File: config.mk
export PLATFORM = ihp-sg13g2
export DESIGN_NAME = voice_rec_play_ctrl
export DESIGN_NICKNAME = d
export VERILOG_FILES = /design/src/rtl/voice_rec_play_ctrl.sv
export SDC_FILE = /design/constraint.sdc
export NUM_CORES = 1
export LEC_CHECK = 0
export ABC_AREA = 1
export BUFFER_PORTS_ARGS = -buffer_cell sg13g2_buf_2
export CORE_ASPECT_RATIO = 0.6
export CORE_MARGIN = 30
export CORE_UTILIZATION = 36
export DETAILED_ROUTE_END_ITERATION = 10
export GPL_TIMING_DRIVEN = 1
export PLACE_DENSITY_LB_ADDON = 0.08
export SYNTH_ARGS = -nofsm -noshare
export SYNTH_HDL_FRONTEND = slang
export SYNTH_SLANG_ARGS = --single-unit
File: constraint.sdc
create_clock -name clock_50M -period 4.1 [get_ports clock_50M]
set_input_delay 1.025 -clock clock_50M [delete_from_list [all_inputs] [get_ports clock_50M]]
set_output_delay 1.025 -clock clock_50M [all_outputs]
set_load 0.03 [all_outputs]
File: src/rtl/voice_rec_play_ctrl.sv
// Record/playback sequencer: drives the ADC capture block into SDRAM, then replays the
// stored take with one SDRAM read request per DAC LRCLK half-frame.
module voice_rec_play_ctrl #(
  parameter int ADDR_W      = 22,
  parameter int REC_WORDS   = 960000,
  parameter int LOAD_CYCLES = 16
) (
  input  logic              clock_50M,
  input  logic              reset,
  input  logic              key_record,
  input  logic              key_play,
  input  logic              wav_wren,
  input  logic              dacclk,
  output logic              wr_load,
  output logic              record_start,
  output logic              voice_write_done,
  output logic [ADDR_W-1:0] wr_addr,
  output logic              rd_load,
  output logic              rd_req,
  output logic [ADDR_W-1:0] rd_addr,
  output logic [ADDR_W-1:0] rec_len,
  output logic [2:0]        state
);

  localparam int CNT_W = (LOAD_CYCLES > 1) ? $clog2(LOAD_CYCLES) : 1;
  localparam logic [CNT_W-1:0]  LOAD_LAST = CNT_W'(LOAD_CYCLES - 1);
  localparam logic [ADDR_W-1:0] WR_LAST   = ADDR_W'(REC_WORDS - 1);

  typedef enum logic [2:0] {
    IDLE      = 3'd0,
    REC_LOAD  = 3'd1,
    RECORD    = 3'd2,
    REC_DONE  = 3'd3,
    PLAY_LOAD = 3'd4,
    PLAY      = 3'd5
  } state_t;

  state_t           fsm;
  logic [CNT_W-1:0] load_cnt;
  logic             dac_s1, dac_s2, dac_s3, dac_edge;
  logic             wr_last, rd_last, rec_stop;

  assign state    = fsm;
  assign wr_last  = (wr_addr == WR_LAST);
  assign rd_last  = (rd_addr == rec_len - ADDR_W'(1));
  assign rec_stop = key_record || (wav_wren && wr_last);

  // Two-flop synchronizer plus a registered edge flag: rd_req lands three
  // clocks after dac_s1 first sees an LRCLK transition.
  always_ff @(posedge clock_50M or posedge reset) begin
    if (reset) begin
      dac_s1   <= 1'b0;
      dac_s2   <= 1'b0;
      dac_s3   <= 1'b0;
      dac_edge <= 1'b0;
    end else begin
      dac_s1   <= dacclk;
      dac_s2   <= dac_s1;
      dac_s3   <= dac_s2;
      dac_edge <= dac_s2 ^ dac_s3;
    end
  end

  always_ff @(posedge clock_50M or posedge reset) begin
    if (reset) begin
      fsm              <= IDLE;
      load_cnt         <= '0;
      wr_load          <= 1'b0;
      record_start     <= 1'b0;
      voice_write_done <= 1'b0;
      wr_addr          <= '0;
      rd_load          <= 1'b0;
      rd_req           <= 1'b0;
      rd_addr          <= '0;
      rec_len          <= '0;
    end else begin
      voice_write_done <= 1'b0;
      rd_req           <= 1'b0;
      case (fsm)
        IDLE: begin
          if (key_record) begin
            fsm      <= REC_LOAD;
            wr_load  <= 1'b1;
            load_cnt <= '0;
            wr_addr  <= '0;
            rec_len  <= '0;
          end else if (key_play && rec_len != '0) begin
            fsm      <= PLAY_LOAD;
            rd_load  <= 1'b1;
            load_cnt <= '0;
            rd_addr  <= '0;
          end
        end
        REC_LOAD: begin
          load_cnt <= load_cnt + CNT_W'(1);
          if (load_cnt == LOAD_LAST) begin
            wr_load      <= 1'b0;
            record_start <= 1'b1;
            fsm          <= RECORD;
          end
        end
        RECORD: begin
          if (rec_stop) begin
            // A word arriving together with the stop key still belongs to the take.
            rec_len          <= wr_addr + {{(ADDR_W-1){1'b0}}, wav_wren};
            record_start     <= 1'b0;
            voice_write_done <= 1'b1;
            fsm              <= REC_DONE;
          end else if (wav_wren) begin
            wr_addr <= wr_addr + ADDR_W'(1);
          end
        end
        REC_DONE: begin
          fsm <= IDLE;
        end
        PLAY_LOAD: begin
          load_cnt <= load_cnt + CNT_W'(1);
          if (load_cnt == LOAD_LAST) begin
            rd_load <= 1'b0;
            fsm     <= PLAY;
          end
        end
        PLAY: begin
          if (key_play) begin
            fsm <= IDLE;
          end else if (rd_req) begin
            rd_addr <= rd_addr + ADDR_W'(1);
            if (rd_last) fsm <= IDLE;
          end else if (dac_edge) begin
            rd_req <= 1'b1;
          end
        end
        default: fsm <= IDLE;
      endcase
    end
  end

endmodule
# Word level (Yosys, flattened, before mapping)
# Cells that the tools add are included.
[word_totals] elab_cells=98 output_inout_bits=74 in_bits=6 regBits=82
[classes] muxes=38 n_reduce_logical=20 add_sub_neg=5 bitwise_logic=1 eq_ne=20
[ops] op="two-way mux 22 bit" n=8
[ops] op="one-hot mux 22 bit (2 select lines)" n=3
[ops] op="adder 22 x 1 -> 22 bit, second input constant" n=2
[ops] op="two-way mux 3 bit" n=8
[ops] op="adder 22 x 1 -> 22 bit" n=1
[ops] op="equality test 22 x 20 -> 1 bit, second input constant" n=1
[ops] op="equality test 22 bit" n=1
[ops] op="nonzero test 22 bit" n=1
[ops] op="subtractor 22 x 1 -> 22 bit, second input constant" n=1
[ops] op="inequality test 2 bit, second input constant" n=10
[ops] op="one-hot mux 3 bit (5 select lines)" n=1
[ops] op="two-way mux 1 bit" n=12
[ops] op="nonzero test 2 bit" n=6
[ops] op="inequality test 3 bit, second input constant" n=3
[ops] op="AND reduction 3 bit" n=3
[ops] op="two-way mux 4 bit" n=2
[ops] op="one-hot mux 4 bit (2 select lines)" n=1
[ops] op="AND reduction 4 bit" n=2
[ops] op="equality test 3 bit, second input constant" n=2
[ops] op="one-hot mux 1 bit (2 select lines)" n=3
[ops] op="AND reduction 6 bit" n=1
[ops] op="AND reduction 5 bit" n=1
[ops] op="adder 4 x 1 -> 4 bit, second input constant" n=1
[ops] op="equality test 4 bit, second input constant" n=1
[ops] op="other kinds (8)" n=9

# Logic depth before layout (Yosys ltp)
# Gate-level depths: netlist of run 1.
[logic_depth] depth_word=6 ltp_mapped=21 mapped_depth_nobuf=21

# Worst setup path after synthesis of run 1
# Ideal clock, no wire load.
[synth_path] path_type="input port to flip-flop" from="in wav_wren" to="reg wr_addr[18]" required_ns=3.962 slack_ns=1.790 setup_ns=0.138 arrival_time_ns=2.172 cell_stages=14 path_buffers=1 cell_sequence="buf_1 inv_1 nor2_2 inv_1 nor2_2 inv_2 o21ai_1 nand2_1 nand2_2 nor2b_1 nand2b_1 nor2_1 a21oi_1 a221oi_1"
[synth_between] elab_chain_len=4 word_cells_on_any_way=5 classes_between="2 x eq/ne; 3 x reduce/logical"
[synth_rtl] element="start: declaration" line_no="12" source="input logic wav_wren,"
[synth_rtl] element="logical AND 1 bit" line_no="46" source="assign rec_stop = key_record || (wav_wren && wr_last);"
[synth_rtl] element="logical OR 1 bit" line_no="46"
[synth_rtl] element="inequality test 2 bit (no source line)"
[synth_rtl] element="AND reduction 4 bit (no source line) *"
[synth_rtl] element="end signal: assignment" line_no="110" source="wr_addr <= wr_addr + ADDR_W'(1);"
[synth_rtl] element="end: declaration" line_no="17" source="output logic [ADDR_W-1:0] wr_addr,"
# Every way passes the cells marked *; elsewhere a longest branch is shown, timed or not.
# A chain may end at the register's enable or synchronous reset.

# Final worst setup path of run 1
# Ends and elaborated chain as after synthesis.

==> results of run 1 <==
through the flow:
step	std cells	total power [mW]
6_report	763	2.93
5_1_grt	763	3.09
4_1_cts	763	2.97
3_5_place_dp	732	2.08
3_3_place_gp	732	2.07
2_1_floorplan	641	1.87
registers in the layout, indices dropped and copies added (netlist names), 3 cells and up:
| register | count |
|---|---|
| wr_addr | 22 |
| load_cnt | 4 |
| rec_len | 22 |
| rd_addr | 22 |
| state | 3 |
routing by layer:
metal | track usage [%] | part of all wire (%) | vias to the layer above
Metal1 | - | - | 2368
Metal2 | 12.7 | 50 | 1965
Metal3 | 10.4 | 49 | 40
Metal4 | 0 | 0.84 | 4
Metal5 | 0 | 0.059 | -
critical path, stage by stage:
cell and delay, ns:
sg13g2_buf_2 0.10, sg13g2_inv_1 0.14, sg13g2_nor2_2 0.07, sg13g2_inv_1 0.07, sg13g2_nor2_2 0.06, sg13g2_inv_2 0.04
sg13g2_o21ai_1 0.07, sg13g2_nand2_1 0.15, sg13g2_nand2_2 0.09, sg13g2_buf_1 0.14, sg13g2_nor2b_1 0.21, sg13g2_nand2b_1 0.16
sg13g2_nor2_1 0.16, sg13g2_a21oi_1 0.11, sg13g2_a221oi_1 0.09
final cells by class:
type / instances / share of cell area (%)
clock buffers: 17 / 7.24
clock inverters: 14 / 0.736
inverters: 98 / 5.31
multi-input cells: 448 / 39.2
flip-flops and latches: 82 / 38.8
repair buffers: 104 / 8.68
kinds of logic (layout without fill, tap and decap cells):
family	Yosys count	after routing	synth area share [%]
flops	82	82	45.8
mux	1	1	0.207
compound gates	99	99	10.5
xor+xnor	30	30	4.96
buf+inv	111	233	7.98
simple gates	318	318	30.6
synthesized netlist by cell type, types with 8 or more instances:
cell type	n	area (sq um)
sg13g2_nand4_1	8	87.1
sg13g2_nor2_2	16	174
sg13g2_nand2_1	113	820
sg13g2_inv_1	89	484
sg13g2_nand2b_1	11	99.8
sg13g2_inv_2	9	65.3
sg13g2_nand3_1	47	426
sg13g2_nor2b_1	12	109
sg13g2_dfrbpq_1	82	4020
sg13g2_nor2_1	56	406
sg13g2_nor3_1	32	290
sg13g2_a21oi_1	32	290
sg13g2_xnor2_1	26	377
sg13g2_o21ai_1	59	535
power groups by stage:
| stage | Combinational [mW] | Sequential [mW] | Clock (mW) |
|---|---|---|---|
| after floorplan | 0.528 | 1.34 | 0 |
| after global placement | 0.785 | 1.29 | 0 |
| after detailed placement | 0.788 | 1.29 | 0 |
| after CTS | 0.794 | 1.28 | 0.893 |
| after global routing | 0.878 | 1.29 | 0.924 |
| final | 0.778 | 1.28 | 0.876 |
final timing paths:
kind / cells past startpoint / to
max in group asynchronous: 6 / wr_addr[6]
worst min register to register: 0 / dac_s2
min in group asynchronous: 2 / dac_s1
worst max-delay path: 15 / wr_addr[18]
worst max register to register: 17 / rd_addr[1]
worst min-delay path: 0 / dac_s2
==> key figures, run 1 <==
Outcome
  • Status: complete, but fails checks
  • Violations in the final reports: max-fanout violations

Finish
  • Area growth, synth to finish: 17.9%
  • Total area of multi-input combinational cells: 4060 sq um
  • Filler Cells Inserted: 1,482
  • Ant. Diodes: 0
  • Final core utilization: 43.9%
  • Total area of sequential cells: 4020 sq um
  • Share of layout cells above drive strength 1: 17.4%
  • Fin area: 10,400 sq um
  • Net count reported at finish: 757
  • Most common cell after layout, fill and taps aside: sg13g2_nand2_1
  • Most used cells in the layout excluding fill and tap cells: sg13g2_nand2_1, sg13g2_inv_1, sg13g2_dfrbpq_1

CTS
  • Cts bufs inserted: 17
  • Count of clock tree sinks: 82
  • CTS hold repair buffers: 0
  • Clock slew seen by the registers of the worst setup and hold paths: 0.03 ns
  • CTS H-tree lvls: 4
  • CTS Root Buffer Type: sg13g2_buf_8
  • Setup Fix Bufs, Post-CTS: 0
  • CTS-repair resized insts: 0
  • CTS tree: done
  • Insertion delay of the later-clocked pin in the worst-skew pair: 0.30 ns
  • Worst-case clock buffer depth: 2

Worst setup path
  • Startpoint type of the worst setup path: input pin
  • Data arrival, critical path: 2.71 ns
  • Register-to-register path setup slack: 1.67 ns
  • CP Max Fanout: 7
  • Start point of the critical path: wav_wren
  • Endpoint kind of the worst setup timing path: flop
  • Crit path kind: input pin to flop
  • Startpoint of the most critical register-to-register path: rec_len[0]
  • Required time of the worst setup path: 4.26 ns

Routing
  • Length of routed Metal4 wiring: 171 microns
  • Final routed wire length divided by cell count: 26.7 microns
  • DRC viols: 0
  • Via/cell ratio: 5.74
  • Wire length reported by the detailed router: 20,400 microns
  • Vias after detailed routing: 4,377
  • Number of nets still failing antenna checks after routing: 0
  • Initial drt markers: 189
  • Total routed wire length on the Metal2 layer: 10,100 microns
  • Metal3 Wirelength: 10,100 microns
  • First-pass iteration count of the detailed router: 4

Global routing
  • Total routing usage reported by global routing: 5.72%
  • Pin count of the biggest net entering global routing: 17
  • Vias in the first global route: 4,707
  • GRT Residual Overflow: 0
  • Wire length of the first global-routing pass: 31,400 microns
  • Initial antenna violation count: 0

Pwr
  • Part of the total power dissipated in the clock network: 29.9%
  • Fraction of power spent switching nets: 28.8%
  • P_int: 2.09 mW
  • Logic gate share of total power: 26.5%
  • Leakage power figure: 874 nW
  • Net load switching power: 0.843 mW
  • IR drop worst, VDD: 7.73 mV
  • Share of power burned in registers: 43.6%
  • Power density of the placed cells: 283 nW/um^2

STA
  • Max-fanout violation count: 1
  • Clk_skew: 0.00695 ns
  • RSZ-0062 raised after global routing: no
  • Count of endpoints failing hold in the final timing report: 0
  • Highest achievable clock rate: 393 MHz
  • Count of final max-slew check failures: 0
  • Post-Route Setup TNS: 0 ns
  • Final-report setup violation count: 0
  • Slew at the pin with the worst max-slew slack: 0.348 ns
  • Crit path setup slack, layout: 1.56 ns
  • Worst hold slack across all endpoints: 0.193 ns
  • Min cycle time layout: 2.54 ns
  • Relative slew slack: 86.1%
  • Final period utilization: 62.0%

Die
  • Starting density of the core: 37.3%
  • Horizontal die dimension: 262 microns
  • Die outline area: 47,300 sq um
  • Height of the die: 181 microns
  • Area of the core: 23,600 sq um
  • # Taps: 0
  • Placement row count: 31
  • Number of primary I/O pins: 80

Synthesis
  • Synthesized net count: 647
  • Synthesized instance count: 641
  • Synth unique cells: 32
  • Syn. warnings: 1
  • Sequential-to-total area share from yosys stat: 45.8%
  • #FFs+latches synth: 82
  • Ys flop type: sg13g2_dfrbpq_1
  • Cell area after synthesis: 8780 sq um
  • Mean cell area of the mapped netlist: 13.7 sq um

Placed design
  • DP Wirelength: 16,700 microns
  • Worst slack after detailed placement: 1.30 ns
  • Final Wtd Congestion: 0.506
  • Count of buffers from port buffering: 79
  • Post-Place Cell Area: 9530 sq um

Worst hold path
  • Startpoint of the tightest hold check path: dac_s1
  • Class of the most critical hold timing path: flop to flop

Job
  • Max-cap viol count: 0
Power figures use the tool's default switching activity.
==> run 2, diff against run 1 <==
==> constraint.sdc (replaced) <==
create_clock -name clock_50M -period 2.3 [get_ports clock_50M]
set_input_delay 0.575 -clock clock_50M [delete_from_list [all_inputs] [get_ports clock_50M]]
set_output_delay 0.575 -clock clock_50M [all_outputs]
set_load 0.03 [all_outputs]
==> key figures, run 2 (synthesis results as in run 1) <==
CTS
  • CTS tree: done
  • CTS hold repair buffers: 0
  • Count of clock tree sinks: 82
  • Cts bufs inserted: 17
  • Worst-case clock buffer depth: 2
  • CTS H-tree lvls: 4
  • Insertion delay of the later-clocked pin in the worst-skew pair: 0.30 ns
  • CTS Root Buffer Type: sg13g2_buf_8
  • Clock slew seen by the registers of the worst setup and hold paths: 0.03 ns

STA
  • Final period utilization: 90.6%
  • Max-fanout violation count: 1
  • Relative slew slack: 85.9%
  • Slew at the pin with the worst max-slew slack: 0.354 ns
  • RSZ-0062 raised after global routing: no
  • Highest achievable clock rate: 480 MHz
  • Worst hold slack across all endpoints: 0.192 ns
  • Min cycle time layout: 2.08 ns
  • Count of final max-slew check failures: 0
  • Clk_skew: 0.00528 ns
  • Count of endpoints failing hold in the final timing report: 0
  • Final-report setup violation count: 0
  • Post-Route Setup TNS: 0 ns

Global routing
  • GRT Residual Overflow: 0
  • Wire length of the first global-routing pass: 32,000 microns
  • Total routing usage reported by global routing: 5.84%
  • Vias in the first global route: 4,729
  • Initial antenna violation count: 0
  • Pin count of the biggest net entering global routing: 17

Worst setup path
  • Master of the slowest instance on the critical path: sg13g2_dfrbpq_1
  • Worst reg2reg endpoint: rd_addr[1]
  • Most repeated library cell on the critical path: sg13g2_nand2_2
  • Crit path kind: flop to flop
  • CP Max Fanout: 8
  • Cell-by-cell listing of the critical path: nor2_2 -> nand4_1 -> buf_2 -> nor3_2 -> nand4_1 -> nor2_2 -> nand3_1 -> nand3b_1 -> nand2_2 -> inv_2 -> nand2_2 -> nand2b_2 -> nand2_2 -> buf_1 -> a21oi_1 -> nand2b_1 -> nand2b_1
  • Depth of the worst register-to-register path: 17
  • Required time of the worst setup path: 2.48 ns
  • Largest incremental delay on the critical path: 0.24 ns
  • Startpoint of the most critical register-to-register path: rec_len[0]
  • Endpoint kind of the worst setup timing path: flop
  • Startpoint type of the worst setup path: flop
  • Data arrival, critical path: 2.26 ns
  • Register-to-register path setup slack: 0.22 ns
  • Dominant delay contributor by cell family on the critical path: simple AND/OR/NAND/NOR gates
  • Total buffers and inverters traversed by the critical path: 3

Pwr
  • Share of power burned in registers: 43.3%
  • P_int: 3.75 mW
  • Tot Pwr: 5.25 mW
  • Net load switching power: 1.51 mW
  • Logic gate share of total power: 27.0%
  • Part of the total power dissipated in the clock network: 29.7%
  • Fraction of power spent switching nets: 28.6%
  • IR drop worst, VDD: 11.0 mV
  • Leakage power figure: 865 nW
  • Power density of the placed cells: 502 nW/um^2

Routing
  • Max layer used: Metal5
  • Final routed wire length divided by cell count: 27.0 microns
  • Metal3 Wirelength: 10,500 microns
  • First-pass iteration count of the detailed router: 4
  • Wire length reported by the detailed router: 20,900 microns
  • Vias after detailed routing: 4,411
  • Length of routed Metal4 wiring: 283 microns
  • Total routed wire length on the Metal2 layer: 10,100 microns
  • DRC viols: 0
  • Number of nets still failing antenna checks after routing: 0
  • Via/cell ratio: 5.68
  • Initial drt markers: 181

Worst hold path
  • Worst hold path cell count: 0
  • Startpoint of the tightest hold check path: dac_s1
  • Min-Delay Endpoint: dac_s2
  • Class of the most critical hold timing path: flop to flop

Die
  • Die outline area: 47,300 sq um
  • Horizontal die dimension: 262 microns
  • Placement row count: 31
  • Number of primary I/O pins: 80
  • Starting density of the core: 37.3%
  • Area of the core: 23,600 sq um
  • Height of the die: 181 microns
  • # Taps: 0

Job
  • Max-cap viol count: 0

Outcome
  • Violations in the final reports: max-fanout violations
  • Status: complete, but fails checks

Finish
  • Most used cells in the layout excluding fill and tap cells: sg13g2_nand2_1, sg13g2_inv_1, sg13g2_buf_2
  • Fin area: 10,500 sq um
  • Area growth, synth to finish: 19.2%
  • Top flop regs: rd_addr x22, rec_len x22, wr_addr x22
  • Most common cell after layout, fill and taps aside: sg13g2_nand2_1
  • Share of layout cells above drive strength 1: 17.9%
  • Post-Layout Cell Count: 776
  • Filler Cells Inserted: 1,499
  • Net count reported at finish: 770
  • Ant. Diodes: 0

Placed design
  • DP Wirelength: 17,300 microns
  • Final Wtd Congestion: 0.507
  • Post-Place Cell Area: 9600 sq um
  • Count of buffers from port buffering: 79
  • Total placed cells including tap cells: 740
## run 2: cell types whose count changed in the layout (fill, tap and decap cells not counted), sizes merged
cell,before,now
buf,121,134
## run 2: timing repair
item                                    CTS  global route
setup buffers                             0             5
endpoints found under the setup margin    0            39
resized for setup                         0             2
## run 2: per-layer routing
layer / vias to the layer above / GRT usage (%)
Metal5: - / 0
Metal4: 3 / 0
Metal3: 54 / 10.8
Metal2: 1954 / 12.7
Metal1: 2400 / -
## run 2: area by class of cell
cell class,instances,area (sq um),share of cell area (%)
multi-input cells,448,4070,38.9
flip-flops and latches,82,4020,38.4
repair buffers,117,1010,9.60
clock buffers,17,749,7.16
inverters,98,550,5.25
clock inverters,14,76.2,0.728
## run 2: power groups by stage
stage                     clock network (mW)  logic, mW  registers (mW)
after detailed placement                   0       1.42            2.30
after CTS                               1.58       1.43            2.28
after floorplan                            0      0.941            2.39
after global routing                    1.63       1.59            2.30
final                                   1.56       1.42            2.28
after global placement                     0       1.42            2.29
## run 2: worst max-delay path by stage
stage | startpoint | end | slack (ns) | cells past startpoint
2_1_floorplan | reset | dac_edge | 0.1 | 1
3_3_place_gp | rec_len[0] | rd_addr[4] | 0.18 | 16
3_5_place_dp | wr_addr[0] | rec_len[21] | 0.17 | 18
4_1_cts | wr_addr[0] | rec_len[21] | 0.12 | 18
5_1_grt | wr_addr[1] | wr_addr[21] | 0.004 | 21
6_report | rec_len[0] | rd_addr[1] | 0.22 | 17
## run 2: through the flow
step	util, %	worst slack (ns)
6_report	44.4	0.216
2_1_floorplan	-	0.0958
3_3_place_gp	40.7	0.185
3_5_place_dp	40.7	0.167
5_1_grt	44.4	0.00398
4_1_cts	44.2	0.123
